--- src/rtl/bin2bcd_pkg.sv ---
// Shared types and helpers for the sequential binary-to-BCD converter.
package bin2bcd_pkg;

  typedef enum logic [1:0] {IDLE, SHIFT, DONE} state_t;

  localparam logic [3:0] BCD_ADJ_THRESH = 4'd5;
  localparam logic [3:0] BCD_ADJ_ADD    = 4'd3;

  // Decimal digits needed to show 2^width-1.
  function automatic int min_digits(input int width);
    longint unsigned v;
    int d;
    v = (64'd1 << width) - 64'd1;
    d = 1;
    for (int i = 0; i < 20; i++) begin
      if (v >= 64'd10) begin
        v = v / 64'd10;
        d++;
      end
    end
    return d;
  endfunction

endpackage

--- src/rtl/bcd_digit_adj.sv ---
// One BCD digit of the double-dabble adjust: add 3 when the digit is 5 or more.
module bcd_digit_adj
  import bin2bcd_pkg::*;
(
  input  logic [3:0] digit,
  output logic [3:0] adj
);

  // Max result is 9+3=12, so no carry into the next digit.
  assign adj = (digit >= BCD_ADJ_THRESH) ? digit + BCD_ADJ_ADD : digit;

endmodule

--- src/rtl/bin2bcd_seq.sv ---
// Iterative double-dabble binary-to-BCD converter with valid/ready handshakes.
// Define BIN2BCD_BLANK_EN to build the leading-zero blanking mask.
module bin2bcd_seq
  import bin2bcd_pkg::*;
#(
  parameter int WIDTH  = 8,
  parameter int DIGITS = 3
) (
  input  logic                  clk,
  input  logic                  rst_n,
  input  logic                  in_valid,
  output logic                  in_ready,
  input  logic [WIDTH-1:0]      bin,
  output logic                  out_valid,
  input  logic                  out_ready,
  output logic [4*DIGITS-1:0]   bcd,
  output logic                  ovf,
  output logic [DIGITS-1:0]     blank
);

  localparam int CW = $clog2(WIDTH + 1);
  localparam int BW = 4 * DIGITS;

  if (DIGITS < min_digits(WIDTH)) begin : g_narrow
    $warning("bin2bcd_seq: DIGITS=%0d cannot hold all WIDTH=%0d values, ovf may assert",
             DIGITS, WIDTH);
  end

  state_t           state, state_nxt;
  logic [CW-1:0]    cnt;
  logic [WIDTH-1:0] sreg;
  logic [BW-1:0]    acc, adj, acc_shift;
  logic             ovf_r;
  logic             last;

  for (genvar g = 0; g < DIGITS; g++) begin : g_adj
    bcd_digit_adj u_adj (
      .digit (acc[4*g +: 4]),
      .adj   (adj[4*g +: 4])
    );
  end

  assign last      = (cnt == CW'(1));
  assign acc_shift = {adj[BW-2:0], sreg[WIDTH-1]};

  always_ff @(posedge clk or negedge rst_n) begin
    if (!rst_n) state <= IDLE;
    else        state <= state_nxt;
  end

  always_comb begin
    state_nxt = state;
    case (state)
      IDLE:    if (in_valid)  state_nxt = SHIFT;
      SHIFT:   if (last)      state_nxt = DONE;
      DONE:    if (out_ready) state_nxt = IDLE;
      default:                state_nxt = IDLE;
    endcase
  end

  always_comb begin
    in_ready  = (state == IDLE);
    out_valid = (state == DONE);
  end

  always_ff @(posedge clk or negedge rst_n) begin
    if (!rst_n) begin
      cnt   <= '0;
      sreg  <= '0;
      acc   <= '0;
      ovf_r <= 1'b0;
    end else begin
      case (state)
        IDLE: if (in_valid) begin
          sreg  <= bin;
          acc   <= '0;
          ovf_r <= 1'b0;
          cnt   <= CW'(WIDTH);
        end
        SHIFT: begin
          acc   <= acc_shift;
          sreg  <= sreg << 1;
          // The top digit's MSB falls off the accumulator: value no longer fits.
          ovf_r <= ovf_r | adj[BW-1];
          cnt   <= cnt - CW'(1);
        end
        default: ;
      endcase
    end
  end

  assign bcd = acc;
  assign ovf = ovf_r;

`ifdef BIN2BCD_BLANK_EN
  logic [DIGITS-1:0] blank_nxt, blank_r;
  logic              hi_zero;

  always_comb begin
    blank_nxt = '0;
    hi_zero   = 1'b1;
    for (int i = DIGITS - 1; i >= 1; i--) begin
      hi_zero      = hi_zero & (acc_shift[4*i +: 4] == 4'd0);
      blank_nxt[i] = hi_zero;
    end
  end

  always_ff @(posedge clk or negedge rst_n) begin
    if (!rst_n)                     blank_r <= '0;
    else if (state == SHIFT && last) blank_r <= blank_nxt;
  end

  assign blank = blank_r;
`else
  assign blank = '0;
`endif

endmodule
--- config.mk ---
export PLATFORM = ihp-sg13g2
export DESIGN_NAME = bin2bcd_seq
export DESIGN_NICKNAME = d
export VERILOG_FILES = /design/src/rtl/bin2bcd_pkg.sv /design/src/rtl/bcd_digit_adj.sv /design/src/rtl/bin2bcd_seq.sv
export SDC_FILE = /design/constraint.sdc
export NUM_CORES = 1
export LEC_CHECK = 0
export BUFFER_PORTS_ARGS = -buffer_cell sg13g2_buf_2
export CORE_ASPECT_RATIO = 0.6
export CORE_MARGIN = 18
export CORE_UTILIZATION = 36
export CTS_CLUSTER_SIZE = 4
export DETAILED_ROUTE_END_ITERATION = 10
export PLACE_DENSITY_LB_ADDON = 0.15
export SLEW_MARGIN = 25
export SYNTH_ARGS = -nofsm -noshare
export SYNTH_HDL_FRONTEND = slang
export SYNTH_SLANG_ARGS = --single-unit
--- constraint.sdc ---
create_clock -name clk -period 1.6 [get_ports clk]
set_input_delay 0.16 -clock clk [delete_from_list [all_inputs] [get_ports clk]]
set_output_delay 0.16 -clock clk [all_outputs]
set_load 0.02 [all_outputs]
## After elaboration in Yosys (flattened, before gate mapping)

Cells that the tools add are included.

- Flip-flop bits (word level): 27
- Word-level logic and storage cells: 38
- Input bits: 12
- Output and inout port bits: 18

- Reductions and logical operators: 4
- Bitwise gates (word level): 1
- Magnitude comparators: 3
- Add/sub/neg operators: 4
- Mux-type cells: 15
- Equality and inequality tests: 6

Operators with widths:

| operator | number |
|---|---|
| case mux 12 bit (2 select lines) | 1 |
| 2-to-1 mux 4 bit | 4 |
| case mux 8 bit (2 select lines) | 1 |
| adder 4 x 2 -> 4 bit, second input constant | 3 |
| >= comparator 4 x 3 -> 1 bit, second input constant | 3 |
| 2-to-1 mux 12 bit | 1 |
| 2-to-1 mux 8 bit | 1 |
| case mux 4 bit (2 select lines) | 1 |
| 2-to-1 mux 2 bit | 3 |
| case mux 2 bit (3 select lines) | 1 |
| == test 4 x 1 -> 1 bit, second input constant | 1 |
| != test 2 bit, second input constant | 2 |
| subtractor 4 x 1 -> 4 bit, second input constant | 1 |
| AND reduction 3 bit | 1 |
| == test 2 x 1 -> 1 bit, second input constant | 1 |
| == test 2 bit, second input constant | 1 |
| zero test 2 bit | 1 |
| != test 2 x 1 -> 1 bit, second input constant | 1 |
| case mux 1 bit (2 select lines) | 1 |
| AND reduction 2 bit | 1 |
| nonzero test 2 bit | 1 |
| 2-to-1 mux 1 bit | 1 |
| bitwise OR 1 bit | 1 |

## Logic depth before layout (Yosys ltp)

Gate-level depths: netlist of run 1.

- Word-level depth: 4
- Depth in mapped cells: 6
- Gate-level depth less buffers: 4

## By module

Synthesis of run 1 repeated with hierarchy kept, for this count alone.

- Cells, all modules: 146
- Area, all modules: 2699.7 um^2

By module, submodules not included:

| module | area each (um^2) | cells each | times used | sequential area each (um^2) |
|---|---|---|---|---|
| bin2bcd_seq | 2269.8 | 107 | 1 | 1322.7 |
| bcd_digit_adj | 143.3 | 13 | 3 | 0.0 |

## Worst setup path before layout of run 1

OpenSTA, ideal clock, no wires.

- Kind: reg-to-reg
- From: register state[0]
- To: register sreg[7]
- Data arrival time: 0.705 ns
- Period minus slack after synthesis: 0.827 ns
- Cell stages (with the launch flop): 6
- Data required time: 1.478 ns
- Setup time: 0.122 ns
- Path buffers: 2
- Slack: 0.773 ns
- Cell sequence: dfrbpq_1 > buf_8 > nor2b_2 > buf_8 > mux2_1 > mux2_1

- Longest elaborated chain between the ends: 3
- Elaborated cells between the ends (all ways): 6
- Those cells by class: 2 x eq/ne; 1 x mux; 3 x reduce/logical

Ends and longest elaborated chain:

| item | RTL line | text |
|---|---|---|
| start, declared | bin2bcd_seq.sv:29 | `state_t state, state_nxt;` |
| start signal, assigned | bin2bcd_seq.sv:48 | `else state <= state_nxt;` |
| == test 2 x 1 -> 1 bit / zero test 2 bit (equally long branches) | bin2bcd_seq.sv:73 | `case (state)` |
| nonzero test 2 bit (no source line) / != test 2 bit (equally long branches) | - |  |
| AND reduction 2 bit (no source line) | - |  |
| end signal, assigned | bin2bcd_seq.sv:75 | `sreg <= bin;` |
| end signal, assigned | bin2bcd_seq.sv:82 | `sreg <= sreg << 1;` |
| end, declared | bin2bcd_seq.sv:31 | `logic [WIDTH-1:0] sreg;` |

Parallel ways exist; a longest one is shown, timed or not.
A chain may end at the register's enable or synchronous reset.

## Worst setup path in the final report of run 1

- From: register state[0]
- To: register acc[3], in the netlist bcd[3]

- Longest elaborated chain between the ends: 3
- Elaborated cells between the ends (all ways): 6
- Those cells by class: 2 x eq/ne; 1 x mux; 3 x reduce/logical

Ends and longest elaborated chain:

| item | RTL line | text |
|---|---|---|
| == test 2 x 1 -> 1 bit / zero test 2 bit (equally long branches) | bin2bcd_seq.sv:73 |  |
| nonzero test 2 bit (no source line) / != test 2 bit (equally long branches) | - |  |
| AND reduction 2 bit (no source line) | - |  |
| end signal, assigned | bin2bcd_seq.sv:81 | `acc <= acc_shift;` |
| end, declared | bin2bcd_seq.sv:32 | `logic [BW-1:0] acc, adj, acc_shift;` |

Parallel ways exist; a longest one is shown, timed or not.

==> impl.org, run 1 <==
** Layout
- The number of antenna diodes in the final layout is 0.
- Layout cell share with drive strength beyond 1 :: 18.9%
- Area overhead of the layout relative to synthesis :: 8.44%
- Fill cell count :: 448
- Cells fill 40.6% of the core in the end.
- Count of nets after finishing :: 198

** Synth
- The mapped netlist covers 2640 µm².
- The top cell type by area accounts for 50.0% of the synthesized area.
- The biggest area contributor in the post-synthesis netlist is dfrbpq_1.
- In this run the mean area of a mapped cell was 17.7 µm².
- Synth Flop Type :: dfrbpq_1
- Summing the sequential cell areas from Yosys gives 50.0% of the chip area.
- After synthesis, the netlist uses 24 different library cells.
- Flip-flop and latch count after synthesis :: 27
- Synth warnings :: 1
- By area the synthesized netlist is led by dfrbpq_1 50%, mux2_1 9.6%, o21ai_1 5.8%, buf_8 4.5%, nor3_1 3.1%.
- Most frequent cell after synthesis :: dfrbpq_1
- Ranking of synthesized cells by instance count :: 27 x dfrbpq_1, 17 x o21ai_1, 14 x mux2_1, 11 x nand2_1, 11 x nor2_1
- Synthesis produced a netlist whose cell count is 149.

** Pwr
- Combinational power share :: 34.2%
- Internal power comes to 1.88 mW.
- The clock network accounts for 9.9% of the total power.
- The worst-case IR drop observed on VDD is 7.11 mV.
- In this run the power spent charging and discharging nets is 0.782 mW.
- Power per cell area :: 929 nW/µm²
- Of the total power, the share spent switching nets is 29.4%.
- In this run, flip-flops and latches consume 55.9% of the power.
- In this run the static leakage power is 274 nW.

** Run
- The tool flagged a number of max-cap violations equal to 0.

** Worst setup path
- Stage delay of the slowest cell on the critical path :: 0.22 ns
- Endpoint type of the worst setup path :: flop
- Data required time at the worst endpoint :: 1.68 ns
- Startpoint class of the critical path :: flop
- Worst path buffer plus inverter count :: 3
- Top Family by Delay on Critical Path :: buffers and inverters
- Among all stages on the critical path, the largest delay is contributed by dfrbpq_1.
- The worst register-to-register path begins at state[0].
- Chain of cells forming the critical path :: buf_1, nand2b_2, buf_1, buf_4, nor3_1, o21ai_1, nand2_1
- Type of the worst setup path :: flop to flop
- Launch point of the worst path :: state[0]
- Most common cell on crit path :: buf_1
- Critical path arrival :: 1.23 ns
- Maximum fanout encountered on the critical timing path :: 8

** Clock network
- For the worst-skew pair, the clock arrives at the later sink with an insertion delay of 0.20 ns.
- Clock tree from TritonCTS :: built
- Root buffer selected by CTS :: buf_4
- After clock tree synthesis, the clock-pin slew on the worst setup and hold paths is 0.05 ns.
- Cells resized by post-CTS repair :: 0
- Count of clock tree sinks :: 27
- Number of buffers inserted for hold repair after clock tree synthesis :: 0
- The clock passes through at most 2 buffers.
- Buffers inserted during clock tree synthesis total 5.
- Buffers added to address setup during post-CTS repair amount to 0.
- The H-tree was split into 2 levels.

** Floorplanning
- Placeable core region :: 7060 µm²
- Pin placement for this block handled 30 I/O pins.
- Tapcell count :: 0
- The die is 102 µm tall.
- Measured along the x axis, the die boundary spans 147 µm.
- In this run the core area contains 17 standard-cell rows.
- The floorplan step defined a die boundary enclosing 15000 µm².
- Starting utilization of the core area :: 37.4%

** GRT
- The first global-routing pass estimated 7590 µm of wire.
- Number of antenna violations at the first check in global routing :: 0
- Total Routing Usage GR :: 4.46%
- Vias in the first global route :: 1245
- Grt total ovfl :: 0
- Largest net degree at the start of global routing :: 9

** Placed design
- Buffers placed on the I/O ports in this run total 26.
- At the end of routability-driven placement, the weighted congestion stood at 0.494.
- Post-detail-place hpwl :: 3600 µm

** STA
- Final worst path period need :: 1.15 ns
- Setup repair after global routing left no endpoint under its margin.
- For the pin with the worst max-slew slack, the measured transition is 0.240 ns.
- Final Hold Fails :: 0
- Worst slew margin relative to its limit :: 90.4%
- Share of the clock period used by the worst path after layout :: 72.1%
- Adding up every negative setup slack in the final design gives 0 ns.
- Final setup viols :: 0
- Number of max-fanout violations in the final report :: 0
- Timing would allow up to 867 MHz.
- Number of max-slew violations in the final report :: 0
- Maximum clock skew at final layout :: 0.00482 ns

** Detailed routing
- In the routed design, unresolved DRC markers number 0.
- The final layout contains routed wiring with a total length of 4630 µm.
- In this run the remaining antenna-violating nets after routing total 0.
- Drt first-iter violations :: 36
- After detailed routing, the number of vias per cell comes to 6.19.
- Dividing the detail-routed wire length by the instance count gives 25.0 µm.
- Routed vias :: 1145
- Initial DRT Pass Iterations :: 4

** Min path
- The startpoint identified for the worst hold timing path is bin[0].
- The worst hold path belongs to the class input pin to flop.

** Status
- The flow ran to the end, and the final reports show no timing, DRC or antenna violations.
-- layout make-up --
| cell class | count | area [µm²] | area share (%) |
|---|---|---|---|
| flip-flops and latches | 27 | 1320 | 46.1 |
| multi-input cells | 101 | 1060 | 37.0 |
| repair buffers | 38 | 330 | 11.5 |
| clock buffers | 5 | 72.6 | 2.53 |
| inverters | 10 | 54.4 | 1.90 |
| tie cells | 3 | 21.8 | 0.759 |
| clock inverters | 1 | 5.44 | 0.190 |
-- registers in the layout, summed over array words and instances (netlist names) --
register and flops:
sreg 8, ovf 1, bcd 12, state 2, cnt 4
-- routing by layer --
layer   routed length, µm  track usage, %
Metal2               2160            9.86
Metal5                  0               0
Metal3               2420            8.16
Metal4                 55               0
-- layout by cell type (no fill, tap or decap) --
cell type | Yosys | final
a21oi_1 | 8 | 8
nand2b_2 | 1 | 1
nand2b_1 | 7 | 7
a21o_1 | 4 | 4
o21ai_1 | 17 | 17
mux2_1 | 14 | 14
dfrbpq_1 | 27 | 27
or2_1 | 4 | 4
buf_1 | 3 | 11
a22oi_1 | 3 | 3
nand3_1 | 4 | 4
xnor2_1 | 3 | 3
inv_1 | 10 | 11
buf_4 | 1 | 6
buf_2 | 0 | 26
nor2b_2 | 1 | 1
and4_2 | 1 | 1
nand2_1 | 11 | 11
nor2b_1 | 1 | 1
nor2_1 | 11 | 11
nor4_1 | 2 | 2
tielo | 1 | 3
nor3_1 | 9 | 9
-- worst min-delay path, cell delays in order --
cell and delay [ns]:
buf_2 0.06, nand2_1 0.04, o21ai_1 0.05
-- worst paths after layout --
kind                       cells past startpoint  slack [ns]      end
max                                            7        0.45   bcd[3]
min                                            3        0.14  sreg[0]
max reg2reg                                    7        0.45   bcd[3]
min reg2reg                                    2        0.29  sreg[0]
max in group asynchronous                      3        1.01   cnt[2]
min in group asynchronous                      1        0.18   bcd[1]
-- power groups by stage --
stage	Combinational (mW)	Clock [mW]	Sequential, mW
global placement	0.908	0	1.49
detailed placement	0.913	0	1.50
finish	0.910	0.264	1.49
floorplan	0.742	0	1.51
CTS	0.921	0.277	1.49
global route	1.02	0.302	1.52
-- metrics by stage --
stage,instances,power (mW),setup WS [ns],hold WS [ns],area [µm²]
6_report,185,2.66,0.447,0.140,2870
5_1_grt,185,2.84,0.355,0.146,2870
4_1_cts,185,2.69,0.456,0.141,2870
3_5_place_dp,179,2.41,0.477,0.286,2790
3_3_place_gp,179,2.40,0.505,0.277,2790
2_1_floorplan,151,2.26,0.773,0.257,2660
-- logic make-up after synthesis --
family          count (synthesis)  share of synthesized area [%]
xor+xnor                        3                           1.65
flops                          27                           50.0
other cells                     1                          0.275
buf+inv                        20                           9.61
compound gates                 32                           11.7
simple gates                   52                           17.1
mux                            14                           9.61
(Power assumes the default switching activity.)
==> run 2, diff against run 1 <==
- clock period: 1.6 -> 0.97 ns (I/O delays scaled with it)
==> run 2 against run 1 <==
Effect of this change:
- register-to-register slack lost 0.39 ns
- sequential cell count did not move
- clock power grew 64%
- global-route usage about the same
- fmax up 27%
- sequential share of layout area is 1.6 points lower
- wire length grew 0.60%
- sequential power rose by 64%
- critical path type unchanged
- worst hold slack worse by 0.071 ns
==> impl.org, run 2 (synthesis results as in run 1) <==
** Status
- The flow ran to the end, and the final reports show no timing, DRC or antenna violations.

** STA
- Clock skew on the completed layout was measured at 0.00691 ns.
- Worst hold margin :: 0.0687 ns
- Final Hold Fails :: 0
- Number of max-fanout violations in the final report :: 0
- Setup violations remaining at the end of the flow were counted as 0.
- At the pin with the least slew margin, the transition time is 0.244 ns.
- For this run, the top clock speed supported by timing is 1100 MHz.
- Unrepaired setup endpoints after global routing :: no
- Share of the clock period used by the worst path after layout :: 93.7%
- Summed over all failing endpoints, the final setup total negative slack is 0 ns.
- For the finished layout, the period the worst path requires is 0.909 ns.
- The final-report max-slew violation count is 0.
- Worst slew margin relative to its limit :: 90.3%

** Detailed routing
- Before antenna repair, the detailed router went through 4 iterations.
- Drt first-iter violations :: 34
- Vias per Instance :: 5.89
- Routed vias :: 1131
- Average wire per standard cell :: 24.3 µm
- Post-route antenna net violation count :: 0
- DRC violations left :: 0
- Wire length after detailed routing :: 4660 µm

** Clock network
- Root buffer selected by CTS :: buf_4
- Total clock buffers created by CTS :: 5
- Clock tree from TritonCTS :: built
- Counting along the longest clock path gives a buffer depth of 2.
- Clock latency on the worst-skew pair :: 0.20 ns
- Count of clock tree sinks :: 27
- After clock tree synthesis, the clock-pin slew on the worst setup and hold paths is 0.05 ns.
- The clock tree synthesis step divided the H-tree into 2 levels.

** Placed design
- Including well taps, the total number of placed cells is 181.
- The congestion estimate from routability-driven global placement came to 0.486.
- Post-detail-place hpwl :: 3590 µm
- The count of buffers added on input and output ports is 26.

** Floorplanning
- For this floorplan the total number of well-tap instances is 0.
- Placeable core region :: 7060 µm²
- The die is 102 µm tall.
- Starting utilization of the core area :: 37.4%
- Die footprint :: 15000 µm²
- Number of cell rows :: 17
- Number of top-level pins :: 30
- The floorplan step set the die width to 147 µm.

** Worst setup path
- The startpoint identified for the worst register-to-register timing path is state[0].
- Data required time at the worst endpoint :: 1.05 ns
- The worst setup path is captured at a flop.
- The worst setup path is launched from a flop.
- In this run the register-to-register setup slack is 0.06 ns.
- Cell depth of the worst flop-to-flop path :: 4
- Critical path arrival :: 0.99 ns
- The worst register-to-register path ends at sreg[2].
- In this run the worst path has a maximum fanout of 8.
- Type of the worst setup path :: flop to flop
- Launch point of the worst path :: state[0]

** Pwr
- The analysis attributes to cell leakage a power of 268 nW.
- Switching part of the total :: 28.9%
- Clock power frac :: 9.6%
- The worst-case IR drop observed on VDD is 11.6 mV.
- Total power for the finished layout comes to 4.55 mW.
- NetSw :: 1.31 mW
- The internal portion of the total power is 3.23 mW.
- The share of total power dissipated in combinational logic is 36.5%.
- Registers are responsible for 54.0% of the overall power.
- Power per cell area :: 1530 nW/µm²

** GRT
- In the global route stage, overall resource usage came out at 4.49%.
- The first global-routing pass estimated 7630 µm of wire.
- Summed over all layers, the global routing overflow is 0.
- Vias in the first global route :: 1219
- Largest net degree at the start of global routing :: 9
- Number of antenna violations at the first check in global routing :: 0

** Layout
- In the layout the commonest cells are 32 x buf_2, 26 x dfrbpq_1, 17 x o21ai_1, 14 x mux2_1.
- Layout cell share with drive strength beyond 1 :: 22.9%
- Fill cell count :: 451
- Most common cell after layout, fill and taps aside :: buf_2
- Count of nets after finishing :: 205
- # diodes :: 0
- The register with the most flip-flops in the layout has 12 of them.
- After the flow finishes, the layout carries non-filler instances totaling 192.
- The multi-input combinational cells in the finished layout cover a total of 1060 µm².
- The sequential cells in the finished layout cover a total of 1320 µm².
- Relative to the synthesized area, the layout overhead comes to 12.4%.

** Run
- Number of maximum-capacitance violations :: 0

** Min path
- Capture endpoint of the worst hold path :: sreg[0]
- Startpoint of the tightest hold check path :: bin[0]
- Count of cells along the worst hold path :: 3
- Worst hold path type :: input pin to flop
run 2: cell count changes in the layout (fill, tap and decap cells not counted), sizes merged:
cell / change
buf: +7
run 2: worst max-delay path: stages, from the launching register on:
cell,delay (ns)
dfrbpq_1,0.22
o21ai_1,0.13
buf_2,0.12
buf_2,0.14
mux2_1,0.18
run 2: how the worst max path moves through the flow:
stage / to / slack [ns] / depth (start not counted)
2_1_floorplan: sreg[7] / 0.14 / 5
3_3_place_gp: bcd[5] / 0.06 / 5
3_5_place_dp: cnt[3] / 0.02 / 4
4_1_cts: cnt[3] / 0.009 / 4
5_1_grt: out_valid / 0.005 / 4
6_report: sreg[2] / 0.06 / 4
run 2: layout make-up:
| class | count | area share [%] |
|---|---|---|
| clock buffer | 5 | 2.44 |
| clock inverter | 1 | 0.183 |
| inverter | 10 | 1.83 |
| multi-input combinational | 101 | 35.7 |
| sequential | 27 | 44.6 |
| tie | 3 | 0.733 |
| timing repair buffer | 45 | 14.6 |
run 2: metrics by stage:
| stage | utilization [%] | instance area [µm²] | setup WS, ns |
|---|---|---|---|
| after global routing | 42.1 | 2970 | 0.00486 |
| after detailed placement | 40.1 | 2830 | 0.0167 |
| after global placement | 40.1 | 2830 | 0.0640 |
| after floorplan | - | 2660 | 0.143 |
| after CTS | 41.2 | 2910 | 0.00868 |
| final | 42.1 | 2970 | 0.0613 |
run 2: power by group through the flow:
| stage | sequential [mW] | clock (mW) | combinational [mW] |
|---|---|---|---|
| 3_3_place_gp | 2.46 | 0 | 1.55 |
| 4_1_cts | 2.46 | 0.455 | 1.59 |
| 3_5_place_dp | 2.48 | 0 | 1.58 |
| 5_1_grt | 2.50 | 0.497 | 1.83 |
| 6_report | 2.45 | 0.434 | 1.66 |
| 2_1_floorplan | 2.50 | 0 | 1.22 |
run 2: per-layer routing:
metal	wire (µm)	share of wire, %	GRT usage [%]	vias up
Metal1	-	-	-	608
Metal2	2210	47	9.98	517
Metal3	2420	52	8.16	6
Metal4	24	0.52	0	0
Metal5	0	0	0	-
run 2: repair_timing:
| action | 4_1_cts | 5_1_grt |
|---|---|---|
| endpoints found under the hold margin | 0 | 0 |
| setup endpoints to repair | 0 | 21 |
| gates resized for setup | 0 | 2 |
| hold buffers | 0 | 0 |
| setup buffers | 0 | 5 |
==> run 3, diff against run 2 <==
- clock period: 0.97 -> 0.9 ns (I/O delays scaled with it)
==> run 3 against run 2 <==
Effect of this change:
- first-iteration DRC count unchanged
- die area unchanged
- utilization is 1.4 points higher
- non-clock buffer count rose by 5
- cell area grew 3.4%
- global-route usage up 0.074 points
- total power up 9.6%
- clock-buffer cell count stayed put
- via count rose by 2.9%
- highest routed layer unchanged
- clock skew shrank 0.0037 ns
==> impl.org, run 3 (synthesis results as in run 1) <==
** Worst setup path
- STA classifies the critical path startpoint as a flop.
- Critical path arrival :: 0.93 ns
- The slowest stage of the critical path is the dfrbpq_2 cell.
- Traced cell by cell, the critical path runs through o21ai_1, buf_2, buf_8, buf_16, mux2_1.
- For flop-to-flop paths, the worst setup slack is 0.05 ns.
- Type of the worst setup path :: flop to flop
- At the worst endpoint, the required time is 0.98 ns.
- Along the worst path, the maximum fanout reaches 8.
- STA classifies the critical path endpoint as a flop.
- For this run, the slowest stage of the critical path takes 0.21 ns.

** Detailed routing
- DRC violations left :: 0
- For this run, the detailed router's first-pass iteration total came to 4.
- Summed over all nets, wire length on Metal4 after detailed routing comes to 23 µm.
- Routed vias :: 1164
- Dividing the detail-routed wire length by the instance count gives 23.9 µm.
- Vias per Instance :: 5.91
- The detailed router finished its first iteration with 34 violations.
- Wires add up to 4710 µm.
- Post-route antenna net violation count :: 0
- Routed wire length on Metal3 :: 2430 µm
- Routed length on Metal2 :: 2260 µm

** Clock network
- CTS saw 27 sinks.
- Total clock buffers created by CTS :: 5
- The clock tree synthesis step divided the H-tree into 2 levels.
- TritonCTS built the clock tree.
- Clock-pin transition on the worst setup and hold timing paths :: 0.05 ns
- The clock reaches the later pin of the worst-skew pair after 0.19 ns.
- Counting along the longest clock path gives a buffer depth of 2.
- The cell sitting at the root of the clock tree is a buf_4.

** Floorplanning
- Number of top-level pins :: 30
- The design received a total of 0 well taps at floorplan.
- Horizontal extent of the die :: 147 µm
- The die covers 15000 µm².
- Starting utilization of the core area :: 37.4%
- After floorplanning, the core was divided into 17 placement rows.
- Y dimension of the die :: 102 µm
- After floorplanning, the core was sized to cover 7060 µm².

** STA
- Final Hold Fails :: 0
- Maximum clock skew at final layout :: 0.00322 ns
- The final-report max-slew violation count was 0.
- For the finished layout, the period the worst path requires is 0.846 ns.
- At the pin with the least slew margin, the transition time is 0.216 ns.
- Worst slew margin relative to its limit :: 91.4%
- Number of max-fanout violations in the final report :: 0
- Setup violations remaining at the end of the flow were counted as 0.
- Maximum clock frequency :: 1180 MHz
- Share of the clock period used by the worst path after layout :: 94.0%
- Unrepaired setup endpoints after global routing :: yes

** Placed design
- Routability-driven placement finished with a final weighted congestion of 0.486.
- # placed instances :: 186
- The wire-length estimate of the detail-placed layout is 3660 µm.
- The count of buffers added on input and output ports is 26.

** Pwr
- Total power for the finished layout comes to 4.98 mW.
- Across the VDD grid, the largest voltage drop is 7.02 mV.
- Summed over all cells, the static leakage comes to 265 nW.
- Power per cell area :: 1620 nW/µm²

** Layout
- Area overhead of the layout relative to synthesis :: 16.2%
- 0 antenna diodes ended up in the layout.
- Of the cells placed in the final design, the portion with a size suffix greater than 1 is 23.9%.
- In the layout the commonest cells are 30 x buf_2, 25 x dfrbpq_1, 17 x o21ai_1, 14 x mux2_1, 14 x buf_1.
- The finished layout holds 197 standard cells, fillers aside.
- Most common cell after layout, fill and taps aside :: buf_2
- Number of flip-flops under the largest register name :: 12
- For this run, the post-layout net count is 210.

** GRT
- Largest net degree at the start of global routing :: 9
- The via count of the first global-routing pass came to 1281.
- For this run the aggregate overflow at the end of global routing stands at 0.
- Global routing used 4.56% of the available tracks.
- The first global-routing pass estimated 7780 µm of wire.
- The initial antenna violation count is 0.

** Status
- Status :: finished, final reports clean

** Run
- Max-cap violations in this run came to 0.

** Min path
- Worst hold path type :: input pin to flop
[run 3: repair_timing]
item | in CTS | in global routing
endpoints found under the hold margin | 0 | 0
endpoints found under the setup margin | 5 | 20
resized for setup | 2 | 5
hold buffers | 0 | 0
pin swaps | 0 | 3
setup buffers | 1 | 5
[run 3: path summary, 6_finish.rpt]
| kind | startpoint | endpoint | depth (start not counted) |
|---|---|---|---|
| max | state[0] | sreg[1] | 5 |
| min | bin[0] | sreg[0] | 3 |
| max reg2reg | state[0] | sreg[1] | 5 |
| min reg2reg | sreg[0] | sreg[0] | 2 |
| max in group asynchronous | rst_n | cnt[2] | 2 |
| min in group asynchronous | rst_n | bcd[2] | 1 |
[run 3: through the flow]
step	utilization (%)	setup WS, ns	hold slack, ns	TNS [ns]	area (µm²)
5_1_grt	43.5	-0.00869	0.0649	-0.0152	3070
3_5_place_dp	40.9	-0.0123	0.278	-0.0299	2890
6_report	43.5	0.0538	0.0643	0	3070
3_3_place_gp	40.9	0.0318	0.264	0	2890
2_1_floorplan	-	0.0730	0.187	0	2660
4_1_cts	42.4	0.00205	0.0568	0	3000
[run 3: metal layers]
metal   GRT usage [%]  vias up  share of wire (%)
Metal2           10.0      536                 48
Metal1              -      617                  -
Metal5              0        -                  0
Metal4              0        0               0.49
Metal3           8.39       11                 52
[run 3: final cells by class]
cell class                      count  area (µm²)
Clock buffer                        5        72.6
Clock inverter                      1        5.44
Fill cell                         446        3990
Inverter                           10        54.4
Multi-Input combinational cell    101        1060
Sequential cell                    27        1330
Tie cell                            3        21.8
Timing Repair Buffer               50         528
[run 3: report_power, final]
group / switching (mW) / internal, mW
Sequential: 0.318 / 2.33
Clock: 0.255 / 0.209
Combinational: 0.858 / 1.01
Total: 1.43 / 3.55
[run 3: critical path: cells and delay by family (launching register included)]
kind | cells | cell delay (ns)
buffers and inverters | 3 | 0.26
multiplexers | 1 | 0.15
flip-flops | 1 | 0.21
AO/OA/AOI/OAI | 1 | 0.11
